===== config.mk =====
export PLATFORM = ihp-sg13g2
export DESIGN_NAME = div_cascade
export DESIGN_NICKNAME = d
export VERILOG_FILES = /design/src/rtl/div_cascade.sv
export SDC_FILE = /design/constraint.sdc
export NUM_CORES = 1
export LEC_CHECK = 0
export BUFFER_PORTS_ARGS = -buffer_cell sg13g2_buf_4
export CAP_MARGIN = 20
export CORE_ASPECT_RATIO = 0.75
export CORE_MARGIN = 17
export CORE_UTILIZATION = 50
export CTS_CLUSTER_DIAMETER = 100
export DETAILED_ROUTE_END_ITERATION = 10
export PLACE_DENSITY = 0.73
export SLEW_MARGIN = 20
export SYNTH_ARGS = -nofsm -noshare
export SYNTH_HDL_FRONTEND = slang
export SYNTH_SLANG_ARGS = --single-unit

===== constraint.sdc =====
create_clock -name clk -period 1.72 [get_ports clk]
set_input_delay 0.172 -clock clk [delete_from_list [all_inputs] [get_ports clk]]
set_output_delay 0.172 -clock clk [all_outputs]
set_load 0.005 [all_outputs]

===== src/rtl/div_cascade.sv =====
// Pipelined unsigned restoring divider: N stages, one quotient bit per stage,
// one new operand pair accepted per enabled clock.
module div_cascade #(
  parameter int N = 10
) (
  input  logic         clk,
  input  logic         rst_n,
  input  logic         en,
  input  logic         in_valid,
  input  logic [N-1:0] x,
  input  logic [N-1:0] y,
  output logic         out_valid,
  output logic [N-1:0] q,
  output logic [N-1:0] r,
  output logic         dz
);

  // Stage registers; the last stage needs neither divisor nor dividend bits.
  logic         v_q [N];
  logic         v_d [N];
  logic         z_q [N];
  logic         z_d [N];
  logic [N-1:0] r_q [N];
  logic [N-1:0] r_d [N];
  logic [N-1:0] q_q [N];
  logic [N-1:0] q_d [N];
  logic [N-1:0] d_q [N-1];
  logic [N-1:0] d_d [N-1];
  logic [N-1:0] x_q [N-1];
  logic [N-1:0] x_d [N-1];

  // Per-stage view of the previous stage's register (stage 0 sees the ports).
  logic         v_in [N];
  logic         z_in [N];
  logic [N-1:0] r_in [N];
  logic [N-2:0] q_in [N];
  logic [N-1:0] d_in [N];
  logic [N-1:0] x_in [N];
  logic [N:0]   t    [N];
  logic [N-1:0] diff [N];
  logic         ge   [N];

  // NOTE: every always_comb output is fully assigned on every pass, so no latches.
  always_comb begin
    v_in[0] = in_valid;
    z_in[0] = (y == '0);
    r_in[0] = '0;
    q_in[0] = '0;
    d_in[0] = y;
    x_in[0] = x;
    for (int s = 1; s < N; s++) begin
      v_in[s] = v_q[s-1];
      z_in[s] = z_q[s-1];
      r_in[s] = r_q[s-1];
      q_in[s] = q_q[s-1][N-2:0];
      d_in[s] = d_q[s-1];
      x_in[s] = x_q[s-1];
    end

    for (int s = 0; s < N; s++) begin
      // The remainder shifted in with one dividend bit can exceed N bits,
      // so the trial compare is N+1 wide; the difference always fits in N.
      t[s]    = {r_in[s], x_in[s][N-1]};
      ge[s]   = (t[s] >= {1'b0, d_in[s]});
      diff[s] = t[s][N-1:0] - d_in[s];
      v_d[s]  = v_in[s];
      z_d[s]  = z_in[s];
      q_d[s]  = {q_in[s], ge[s]};
      r_d[s]  = ge[s] ? diff[s] : t[s][N-1:0];
    end

    for (int s = 0; s < N-1; s++) begin
      d_d[s] = d_in[s];
      x_d[s] = {x_in[s][N-2:0], 1'b0};
    end
  end

  // NOTE: the data arrays are reset too so the outputs read zero during reset.
  // NOTE: sequential state uses non-blocking assignments only.
  always_ff @(posedge clk or negedge rst_n) begin
    if (!rst_n) begin
      for (int s = 0; s < N; s++) begin
        v_q[s] <= 1'b0;
        z_q[s] <= 1'b0;
        r_q[s] <= '0;
        q_q[s] <= '0;
      end
      for (int s = 0; s < N-1; s++) begin
        d_q[s] <= '0;
        x_q[s] <= '0;
      end
    end else if (en) begin
      for (int s = 0; s < N; s++) begin
        v_q[s] <= v_d[s];
        z_q[s] <= z_d[s];
        r_q[s] <= r_d[s];
        q_q[s] <= q_d[s];
      end
      for (int s = 0; s < N-1; s++) begin
        d_q[s] <= d_d[s];
        x_q[s] <= x_d[s];
      end
    end
  end

  assign out_valid = v_q[N-1];
  assign q         = q_q[N-1];
  assign r         = r_q[N-1];
  assign dz        = z_q[N-1];

endmodule


==> results_dict.tcl, run 1 <==
set metrics [dict create \
    status "finished with violations" \
    violations "setup timing" \
    finalHoldViolCount 0 \
    cts_max_path_buffers 3 \
    first_pass_iters 4 \
    wl_metal2_um 27300 \
    wl_per_cell_um 25.5 \
    regArea_um2 14800 \
    tightest_slew_ns 0.344 \
    synth-seq-cells 301 \
    layout_setup_ws_ns -0.218 \
    synth.largest_area_cell "dfrbpq_1" \
    ys.flop_type "dfrbpq_1" \
    syn_nets 1763 \
    cp-start-kind "flip-flop" \
    final_nets 2059 \
    drv_fanout 0 \
    dieWidth_um 316 \
    synth_comb_area_leader "simple AND/OR/NAND/NOR gates" \
    path_max_fanout 4 \
    synth-compound-area-share_pct 10.1 \
    vdd_drop_max_v 0.0137 \
    finalMaxSlewViolations 0 \
    drc_errors 0 \
    seq_area_frac_synth_pct 49.3 \
    p_leak_nw 1740 \
    synthDistinctLibCells 34 \
    place_ws_ns -0.129 \
    start_util_pct 51.0 \
    clock_latency_ns 0.27 \
    reg2reg_slack_ns -0.22 \
    row_count 55 \
    maxCapViolations 0 \
    num_tap_cells 0 \
    synth_area_leaders "dfrbpq_1 49%, mux2_1 11%, buf_1 4.2%" \
    route.metal3.wl_um 23100 \
    synth-xor-area-share_pct 5.73 \
    detail_route.vias_per_cell 6.33 \
    hp-class "in -> reg" \
    wl_um 51900 \
    utilization_pct 59.6 \
    period_share_pct 113 \
    final_layout_size_suffix_gt1_share_pct 12.9 \
    rsz0062_at_grt "true" \
    instances_no_fill 2036 \
    synthCells 1739 \
    setup-violations-final 69 \
    hpwl_um 37700 \
    syn_area_um2 29900 \
    grt_use_total_pct 8.45 \
    antenna_found_initial 0 \
    endpoint_kind "flip-flop" \
    first_iter_violations 656 \
    critPathRequiredTime_ns 1.86 \
    synth_mux_area_share_pct 10.8 \
    clkSinkCount 301 \
    multi_input_area_um2 13300 \
    synth.top_cell.area_share_pct 49.3 \
    synth_common_cells "301 x dfrbpq_1, 178 x mux2_1, 175 x buf_1" \
    path_class "reg -> reg" \
    fmax_mhz 516 \
    cts-root-buf "buf_16" \
    cts_tree "done" \
    clk_pin_slew_ns 0.02 \
    place_inst 1889 \
    num_io_pins 46 \
    num_vias 12900 \
    area_growth_pct 16.7 \
    fp.dieH_um 246 \
    grt_pass1_wl_um 82500 \
    die-area_um2 77800 \
    grt_pass1_vias 13200 \
    grt_overflow_total 0 \
    cts_inserted_buffers 47 \
    fin_skew_ns 0.00824 \
    ys_warn_count 1 \
    worstPathArrival_ns 2.08 \
    num_antenna_cells 0 \
    route.metal4.wl_um 1510 \
    routabilityCongestion 0.465 \
    synth-simple-area-share_pct 16.4 \
    coreArea_um2 58600 \
    grt_max_degree 9 \
    min_period_ns 1.94 \
    syn_avg_cell_area_um2 17.2 \
    synth.most_common_cell "dfrbpq_1" \
    p_per_area_nw_per_um2 762 \
    nFillCells 2891 \
    max-slew-margin-rel_pct 86.3 \
    design_power_total_mw 26.6 \
    port_buffers 45 \
    htree_levels 3 \
    antenna_left 0 \
]
stage by stage:
| step | hold slack [ns] | cell area [um^2] | setup TNS, ns |
|---|---|---|---|
| floorplan | 0.263 | 30000 | -0.599 |
| global placement | 0.283 | 31300 | -1.07 |
| detailed placement | 0.284 | 31300 | -4.47 |
| CTS | 0.0324 | 34300 | -1.71 |
| global route | 0.0584 | 34900 | -16.60 |
| finish | 0.0795 | 34900 | -7.74 |
path summary, 6_finish.rpt:
kind | start | endpoint | cells past startpoint
max | t[0] | r[8] | 12
min in group asynchronous | rst_n | d_d[68] | 1
min reg2reg | q_d[1] | q_d[1] | 2
max in group asynchronous | rst_n | r_in[42] | 4
min | x[9] | r_in[80] | 3
max reg2reg | t[0] | r[8] | 12
report_power, final:
part	switching, mW	internal (mW)
clock network	2.07	4.18
logic	3.51	3.82
registers	1.16	11.9
total	6.74	19.9
per-layer routing:
| layer | GRT usage [%] | vias to the layer above | share of wire [%] |
|---|---|---|---|
| Metal5 | 0 | - | 0.039 |
| Metal4 | 0.308 | 2 | 2.9 |
| Metal3 | 13.9 | 298 | 44 |
| Metal2 | 20.1 | 5897 | 53 |
| Metal1 | - | 6689 | - |
logic make-up (layout without fill, tap and decap cells):
kind of cell,Yosys count,after routing
xor gates and xnor gates,118,118
buffers and inverters,298,595
muxes,178,178
and+or+nand+nor,550,550
AOI/OAI and AO/OA,294,294
DFF,301,301
worst max-delay path: stages (launching register included):
cell	delay [ns]
dfrbpq_2	0.18
nand2b_2	0.12
o21ai_1	0.17
buf_1	0.12
a22oi_1	0.12
a221oi_1	0.21
buf_2	0.14
or3_1	0.12
nand3_1	0.15
a21oi_2	0.15
xnor2_1	0.11
or4_1	0.20
nand3_1	0.04
repair_timing:
| item | 4_1_cts | 5_1_grt |
|---|---|---|
| pin swaps | 83 | 103 |
| hold endpoints to repair | 0 | 0 |
| gates resized for setup | 47 | 65 |
| endpoints found under the setup margin | 75 | 86 |
| hold buffers | 0 | 0 |
| gates cloned | 0 | 0 |
| setup buffers | 71 | 47 |
state kept, by name, indices dropped and copies added (netlist names):
name and flops:
r_in 81, d_d 80, q_d 45, x_d 36, d_in 10, q 10
r 10, t 9, v_d 9, z_d 9, dz 1, out_valid 1
cells in the final DEF, fill, tap and decap left out, types with 19 or more instances in the layout:
cell type | synthesis | routed
buf_4 | 14 | 50
a221oi_1 | 39 | 39
xnor2_1 | 78 | 78
xor2_1 | 40 | 40
dfrbpq_2 | 0 | 19
buf_16 | 0 | 50
a22oi_1 | 34 | 34
buf_1 | 175 | 358
inv_1 | 79 | 79
buf_2 | 21 | 39
nor2b_1 | 56 | 48
a21oi_1 | 99 | 92
mux2_1 | 178 | 178
nand2_1 | 95 | 88
o21ai_1 | 101 | 101
dfrbpq_1 | 301 | 282
nor2_1 | 127 | 121
nor3_2 | 2 | 27
nand3_1 | 56 | 56
nand2b_1 | 72 | 70
layout make-up:
cell class	instances	area share, %
repair buffers	464	11.8
flip-flops and latches	301	42.4
clock buffers	50	6.44
multi-input cells	1140	38.2
inverters	81	1.27
No activity file was read; power rests on OpenSTA's default activity.
==> run 2, diff against run 1 <==
==> constraint.sdc (replaced) <==
create_clock -name clk -period 1.72 [get_ports clk]
set_input_delay 0.086 -clock clk [delete_from_list [all_inputs] [get_ports clk]]
set_output_delay 0.086 -clock clk [all_outputs]
set_load 0.005 [all_outputs]
==> run 2 against run 1 <==
- the flow still finishes with violations (setup timing)
- combinational power decreased by 1%
- non-clock buffer count decreased by 4
- largest cell class unchanged
- first-iteration DRC count decreased by 4.4%
- flip-flop and latch count unchanged
- clock power about the same
- global-route usage increased by 0.070 points
- critical path type unchanged
- routed wire length increased by 0.62%
==> results_dict.tcl, run 2 (synthesis gave the netlist of run 1 again) <==
set metrics [dict create \
    antenna_left 0 \
    layout_setup_ws_ns -0.201 \
    htree_levels 3 \
    final_nets 2055 \
    violations "setup timing" \
    fp.dieH_um 246 \
    status "finished with violations" \
    max-slew-margin-rel_pct 78.0 \
    drv_fanout 0 \
    cts_max_path_buffers 3 \
    wl_per_cell_um 25.7 \
    timing.rr.start "r_in[20]" \
    clk_pin_slew_ns 0.02 \
    num_tap_cells 0 \
    final_common_cell "buf_1" \
    endpoint_kind "flip-flop" \
    num_vias 12800 \
    final_layout_size_suffix_gt1_share_pct 12.0 \
    clock_latency_ns 0.27 \
    path_class "reg -> reg" \
    detail_route.vias_per_cell 6.29 \
    p_leak_nw 1760 \
    cp-start-kind "flip-flop" \
    dieWidth_um 316 \
    nFillCells 2824 \
    holdWs_ns 0.183 \
    multi_input_area_um2 13300 \
    cts_tree "done" \
    fin_tns_setup_ns -7.40 \
    hpwl_um 38000 \
    num_antenna_cells 0 \
    vdd_drop_max_v 0.0279 \
    fmax_mhz 521 \
    path_max_fanout 4 \
    fin_skew_ns 0.00905 \
    routabilityCongestion 0.461 \
    grt_pass1_wl_um 82800 \
    cts-root-buf "buf_16" \
    port_buffers 45 \
    first_pass_iters 4 \
    finalHoldViolCount 0 \
    min_period_ns 1.92 \
    row_count 55 \
    clkSinkCount 301 \
    maxCapViolations 0 \
    drc_errors 0 \
    largest_reg_flops 81 \
    grt_use_total_pct 8.52 \
    setup-violations-final 79 \
    die-area_um2 77800 \
    mostFrequentLayoutCells "343 x buf_1, 283 x dfrbpq_1, 178 x mux2_1, 125 x nor2_1, 101 x o21ai_1" \
    grt_overflow_total 0 \
    regArea_um2 14800 \
    antenna_found_initial 0 \
    rsz0062_at_grt "true" \
    worstPathArrival_ns 2.06 \
    first_iter_violations 627 \
    coreArea_um2 58600 \
    cts_inserted_buffers 47 \
    num_io_pins 46 \
    p_per_area_nw_per_um2 758 \
    grt_pass1_vias 13100 \
    instances_no_fill 2032 \
    grt_max_degree 9 \
    wl_um 52200 \
    reg2regPathDepth 13 \
    start_util_pct 51.0 \
    critPathRequiredTime_ns 1.86 \
    timing.rr.end "r_in[16]" \
    period_share_pct 112 \
    reg2reg_slack_ns -0.20 \
    finalMaxSlewViolations 0 \
    area_growth_pct 16.8 \
    hp-class "in -> async" \
    tightest_slew_ns 0.552 \
    place_inst 1882 \
]
[run 2: cell types whose count changed in the layout (fill, tap and decap cells not counted), sizes merged]
cell / delta
dlygate4sd3: +21
buf: -25
[run 2: worst max path at each step]
stage          startpoint  endpoint  slack (ns)  cells after the start
3_3_place_gp      d_d[11]  r_in[16]       -0.13                     12
3_5_place_dp      d_d[11]  r_in[14]       -0.21                     12
6_report         r_in[20]  r_in[16]       -0.20                     13
5_1_grt          r_in[20]  r_in[16]       -0.33                     12
4_1_cts            d_d[0]   r_in[6]        -0.1                     11
2_1_floorplan     d_d[20]  r_in[27]       -0.07                     13
[run 2: area by class of cell]
class                   instances  share of cell area (%)
flip-flops and latches        301                    42.3
multi-input cells            1140                    38.1
repair buffers                460                    11.9
clock buffers                  50                    6.43
inverters                      81                    1.27
[run 2: report_power, final]
group	total, mW	internal, mW	switching [mW]
clock network	6.25	4.18	2.06
logic	7.23	3.75	3.49
registers	13.0	11.8	1.14
[run 2: repair_timing]
item                                   CTS  global route
hold buffers                            21             0
setup buffers                           66            43
setup endpoints to repair               75            87
pin swaps                               91           111
gates resized for setup                 55            47
endpoints found under the hold margin   21             0
[run 2: per-layer routing]
layer / routed length, um / GRT usage, % / vias up
Metal1: - / - / 6678
Metal2: 27500 / 20.4 / 5809
Metal3: 23200 / 14.1 / 286
Metal4: 1520 / 0.211 / 0
Metal5: 0 / 0 / -
[run 2: stage by stage]
stage / utilization [%] / worst slack (ns) / area [um^2] / total power, mW
6_report: 59.6 / -0.201 / 34900 / 26.5
5_1_grt: 59.6 / -0.331 / 34900 / 27.6
4_1_cts: 58.9 / -0.0959 / 34500 / 26.2
3_5_place_dp: 53.3 / -0.210 / 31200 / 19.5
3_3_place_gp: 53.3 / -0.127 / 31200 / 19.2
2_1_floorplan: - / -0.0723 / 30000 / 17.7
[run 2: worst max-delay path, cell delays in order (launching register included)]
cell and delay [ns]:
dfrbpq_2 0.19, nand2b_1 0.10, a221oi_1 0.21, buf_2 0.14
buf_1 0.07, o21ai_1 0.08, a22oi_1 0.10, or2_1 0.13
a221oi_1 0.08, nor4_2 0.23, buf_2 0.17, nor3_2 0.05
xnor2_1 0.14, a21oi_1 0.08
==> run 3, diff against run 2 <==
--- a/config.mk
+++ b/config.mk
@@ -9,10 +9,10 @@
 export CAP_MARGIN = 20
 export CORE_ASPECT_RATIO = 0.75
 export CORE_MARGIN = 17
-export CORE_UTILIZATION = 50
+export CORE_UTILIZATION = 56
 export CTS_CLUSTER_DIAMETER = 100
 export DETAILED_ROUTE_END_ITERATION = 10
-export PLACE_DENSITY = 0.73
+export PLACE_DENSITY = 0.81
 export SLEW_MARGIN = 20
 export SYNTH_ARGS = -nofsm -noshare
 export SYNTH_HDL_FRONTEND = slang
==> run 3 against run 2 <==
- the flow still finishes with violations (setup timing)
- design area is 0.49% lower
- fmax grew 0.69%
- critical path depth is the same
- routed wire length rose by 5.4%
- register-to-register slack is essentially flat
- die area decreased by 9.4%
- highest routed layer is now Metal5
==> results_dict.tcl, run 3 (synthesis gave the netlist of run 1 again) <==
set metrics [dict create \
    final_nets 2055 \
    drc_errors 0 \
    nFillCells 2252 \
    num_antenna_cells 0 \
    tightest_slew_ns 0.642 \
    p_switching_mw 6.75 \
    first_pass_iters 5 \
    wl_um 55000 \
    status "finished with violations" \
    worst_path_max_delay_cell "nor4_2" \
    antenna_found_initial 0 \
    detail_route.vias_per_cell 6.57 \
    fmax_mhz 524 \
    cts_tree "done" \
    crit_top_cell "o21ai_1" \
    grtUsagemetal3_pct 15.0 \
    hp-class "in -> async" \
    fp.dieH_um 234 \
    finalMaxSlewViolations 0 \
    num_io_pins 46 \
    dieWidth_um 301 \
    pwr-share-seq_pct 49.8 \
    rsz0062_at_grt "true" \
    port_buffers 45 \
    fin_skew_ns 0.00842 \
    design_power_total_mw 26.1 \
    num_tap_cells 0 \
    comb_power_share_pct 27.8 \
    top_usage_layer "Metal2" \
    vdd_drop_max_v 0.0293 \
    p_sw_share_pct 25.8 \
    p_int_mw 19.4 \
    num_vias 13300 \
    clkSinkCount 301 \
    violations "setup timing" \
    multi_input_area_um2 13300 \
    min_period_ns 1.91 \
    row_count 52 \
    max_stage_delay_ns 0.23 \
    routabilityCongestion 0.476 \
    setup-violations-final 78 \
    p_leak_nw 1390 \
    endpoint_kind "flip-flop" \
    die-area_um2 70400 \
    p_clk_share_pct 22.4 \
    place_area_um2 31200 \
    metal2_usage_pct 24.9 \
    clk_pin_slew_ns 0.02 \
    final_common_cell "buf_1" \
    finalHoldViolCount 0 \
    layout_setup_ws_ns -0.188 \
    cts_inserted_buffers 47 \
    use_metal4_pct 0.489 \
    regArea_um2 14800 \
    grt_pass1_wl_um 86000 \
    grt_max_degree 9 \
    largest_reg_flops 81 \
    wl_per_cell_um 27.1 \
    period_share_pct 111 \
    cts-root-buf "buf_8" \
    cp-start-kind "flip-flop" \
    path_cells "nor2b_2 -> o21ai_1 -> a21o_1 -> buf_2 -> o21ai_1 -> o21ai_1 -> nor4_2 -> a21oi_1 -> nor4_2 -> buf_8 -> buf_16 -> nand3b_1 -> nand4_1" \
    place_inst 1884 \
    drv_fanout 0 \
    htree_levels 3 \
    utilization_pct 66.3 \
    critPathRequiredTime_ns 1.90 \
    grt_use_total_pct 9.85 \
    reg2regPathDepth 13 \
    first_iter_violations 900 \
    start_util_pct 57.1 \
    grt_pass1_vias 13300 \
    area_growth_pct 16.2 \
    max-slew-margin-rel_pct 74.4 \
    path_class "reg -> reg" \
    fin_area_um2 34700 \
    path_max_fanout 8 \
    clock_latency_ns 0.32 \
    antenna_left 0 \
    grt_overflow_total 0 \
    coreArea_um2 52400 \
    p_per_area_nw_per_um2 752 \
    cts_max_path_buffers 3 \
    worstPathArrival_ns 2.09 \
    maxCapViolations 0 \
    mostFrequentLayoutCells "348 x buf_1, 283 x dfrbpq_1, 178 x mux2_1, 125 x nor2_1, 101 x o21ai_1" \
    reg2reg_slack_ns -0.19 \
    instances_no_fill 2032 \
    final_layout_size_suffix_gt1_share_pct 11.8 \
    hpwl_um 37700 \
]
## run 3: cell types whose count changed in the layout (fill, tap and decap cells not counted), sizes merged
cell	delta
buf	-1
dlygate4sd3	+1
## run 3: path summary, 6_finish.rpt
check                         from        to
min in group clk                en  r_in[62]
max in group asynchronous    rst_n      r[0]
max reg2reg                d_d[50]  r_in[50]
max                        d_d[50]  r_in[50]
min                          rst_n   x_d[55]
min reg2reg                q_d[81]   q_d[81]
## run 3: per-layer routing
layer / part of all wire (%) / routed length, um / vias up
Metal5: 0.087 / 48 / -
Metal4: 5.2 / 2840 / 4
Metal3: 41 / 22800 / 454
Metal2: 53 / 29300 / 6212
Metal1: - / - / 6673
## run 3: timing repair
| item | in CTS | in global routing |
|---|---|---|
| pin swaps | 69 | 94 |
| gates cloned | 0 | 0 |
| setup endpoints to repair | 74 | 88 |
| hold buffers | 22 | 0 |
| endpoints found under the hold margin | 22 | 0 |
| setup buffers | 62 | 28 |
| resized for setup | 38 | 61 |
## run 3: final cells by class
type	instances	area share, %
clock buffers	50	5.90
flip-flops and latches	301	42.5
inverters	81	1.30
repair buffers	460	12.1
multi-input cells	1140	38.2
## run 3: per-stage QoR
step / hold slack (ns) / setup TNS (ns) / worst slack (ns)
floorplan: 0.183 / -0.599 / -0.0723
global placement: 0.262 / -0.988 / -0.0663
detailed placement: 0.268 / -4.23 / -0.156
CTS: 0.117 / -2.70 / -0.135
global route: 0.120 / -17.56 / -0.313
finish: 0.144 / -6.51 / -0.188
## run 3: worst max-delay path: cells and delay by family (launching register included)
| kind | cells | cell delay [ns] |
|---|---|---|
| simple gates | 5 | 0.71 |
| compound gates | 5 | 0.55 |
| buf+inv | 3 | 0.32 |
| flops | 1 | 0.18 |
## run 3: power groups by stage
stage / clock network (mW) / logic, mW / registers, mW
floorplan: 0 / 5.55 / 12.2
global placement: 0 / 6.23 / 12.9
detailed placement: 0 / 6.48 / 13.0
CTS: 5.82 / 6.89 / 13.0
global route: 6.10 / 7.93 / 13.2
finish: 5.85 / 7.27 / 13.0
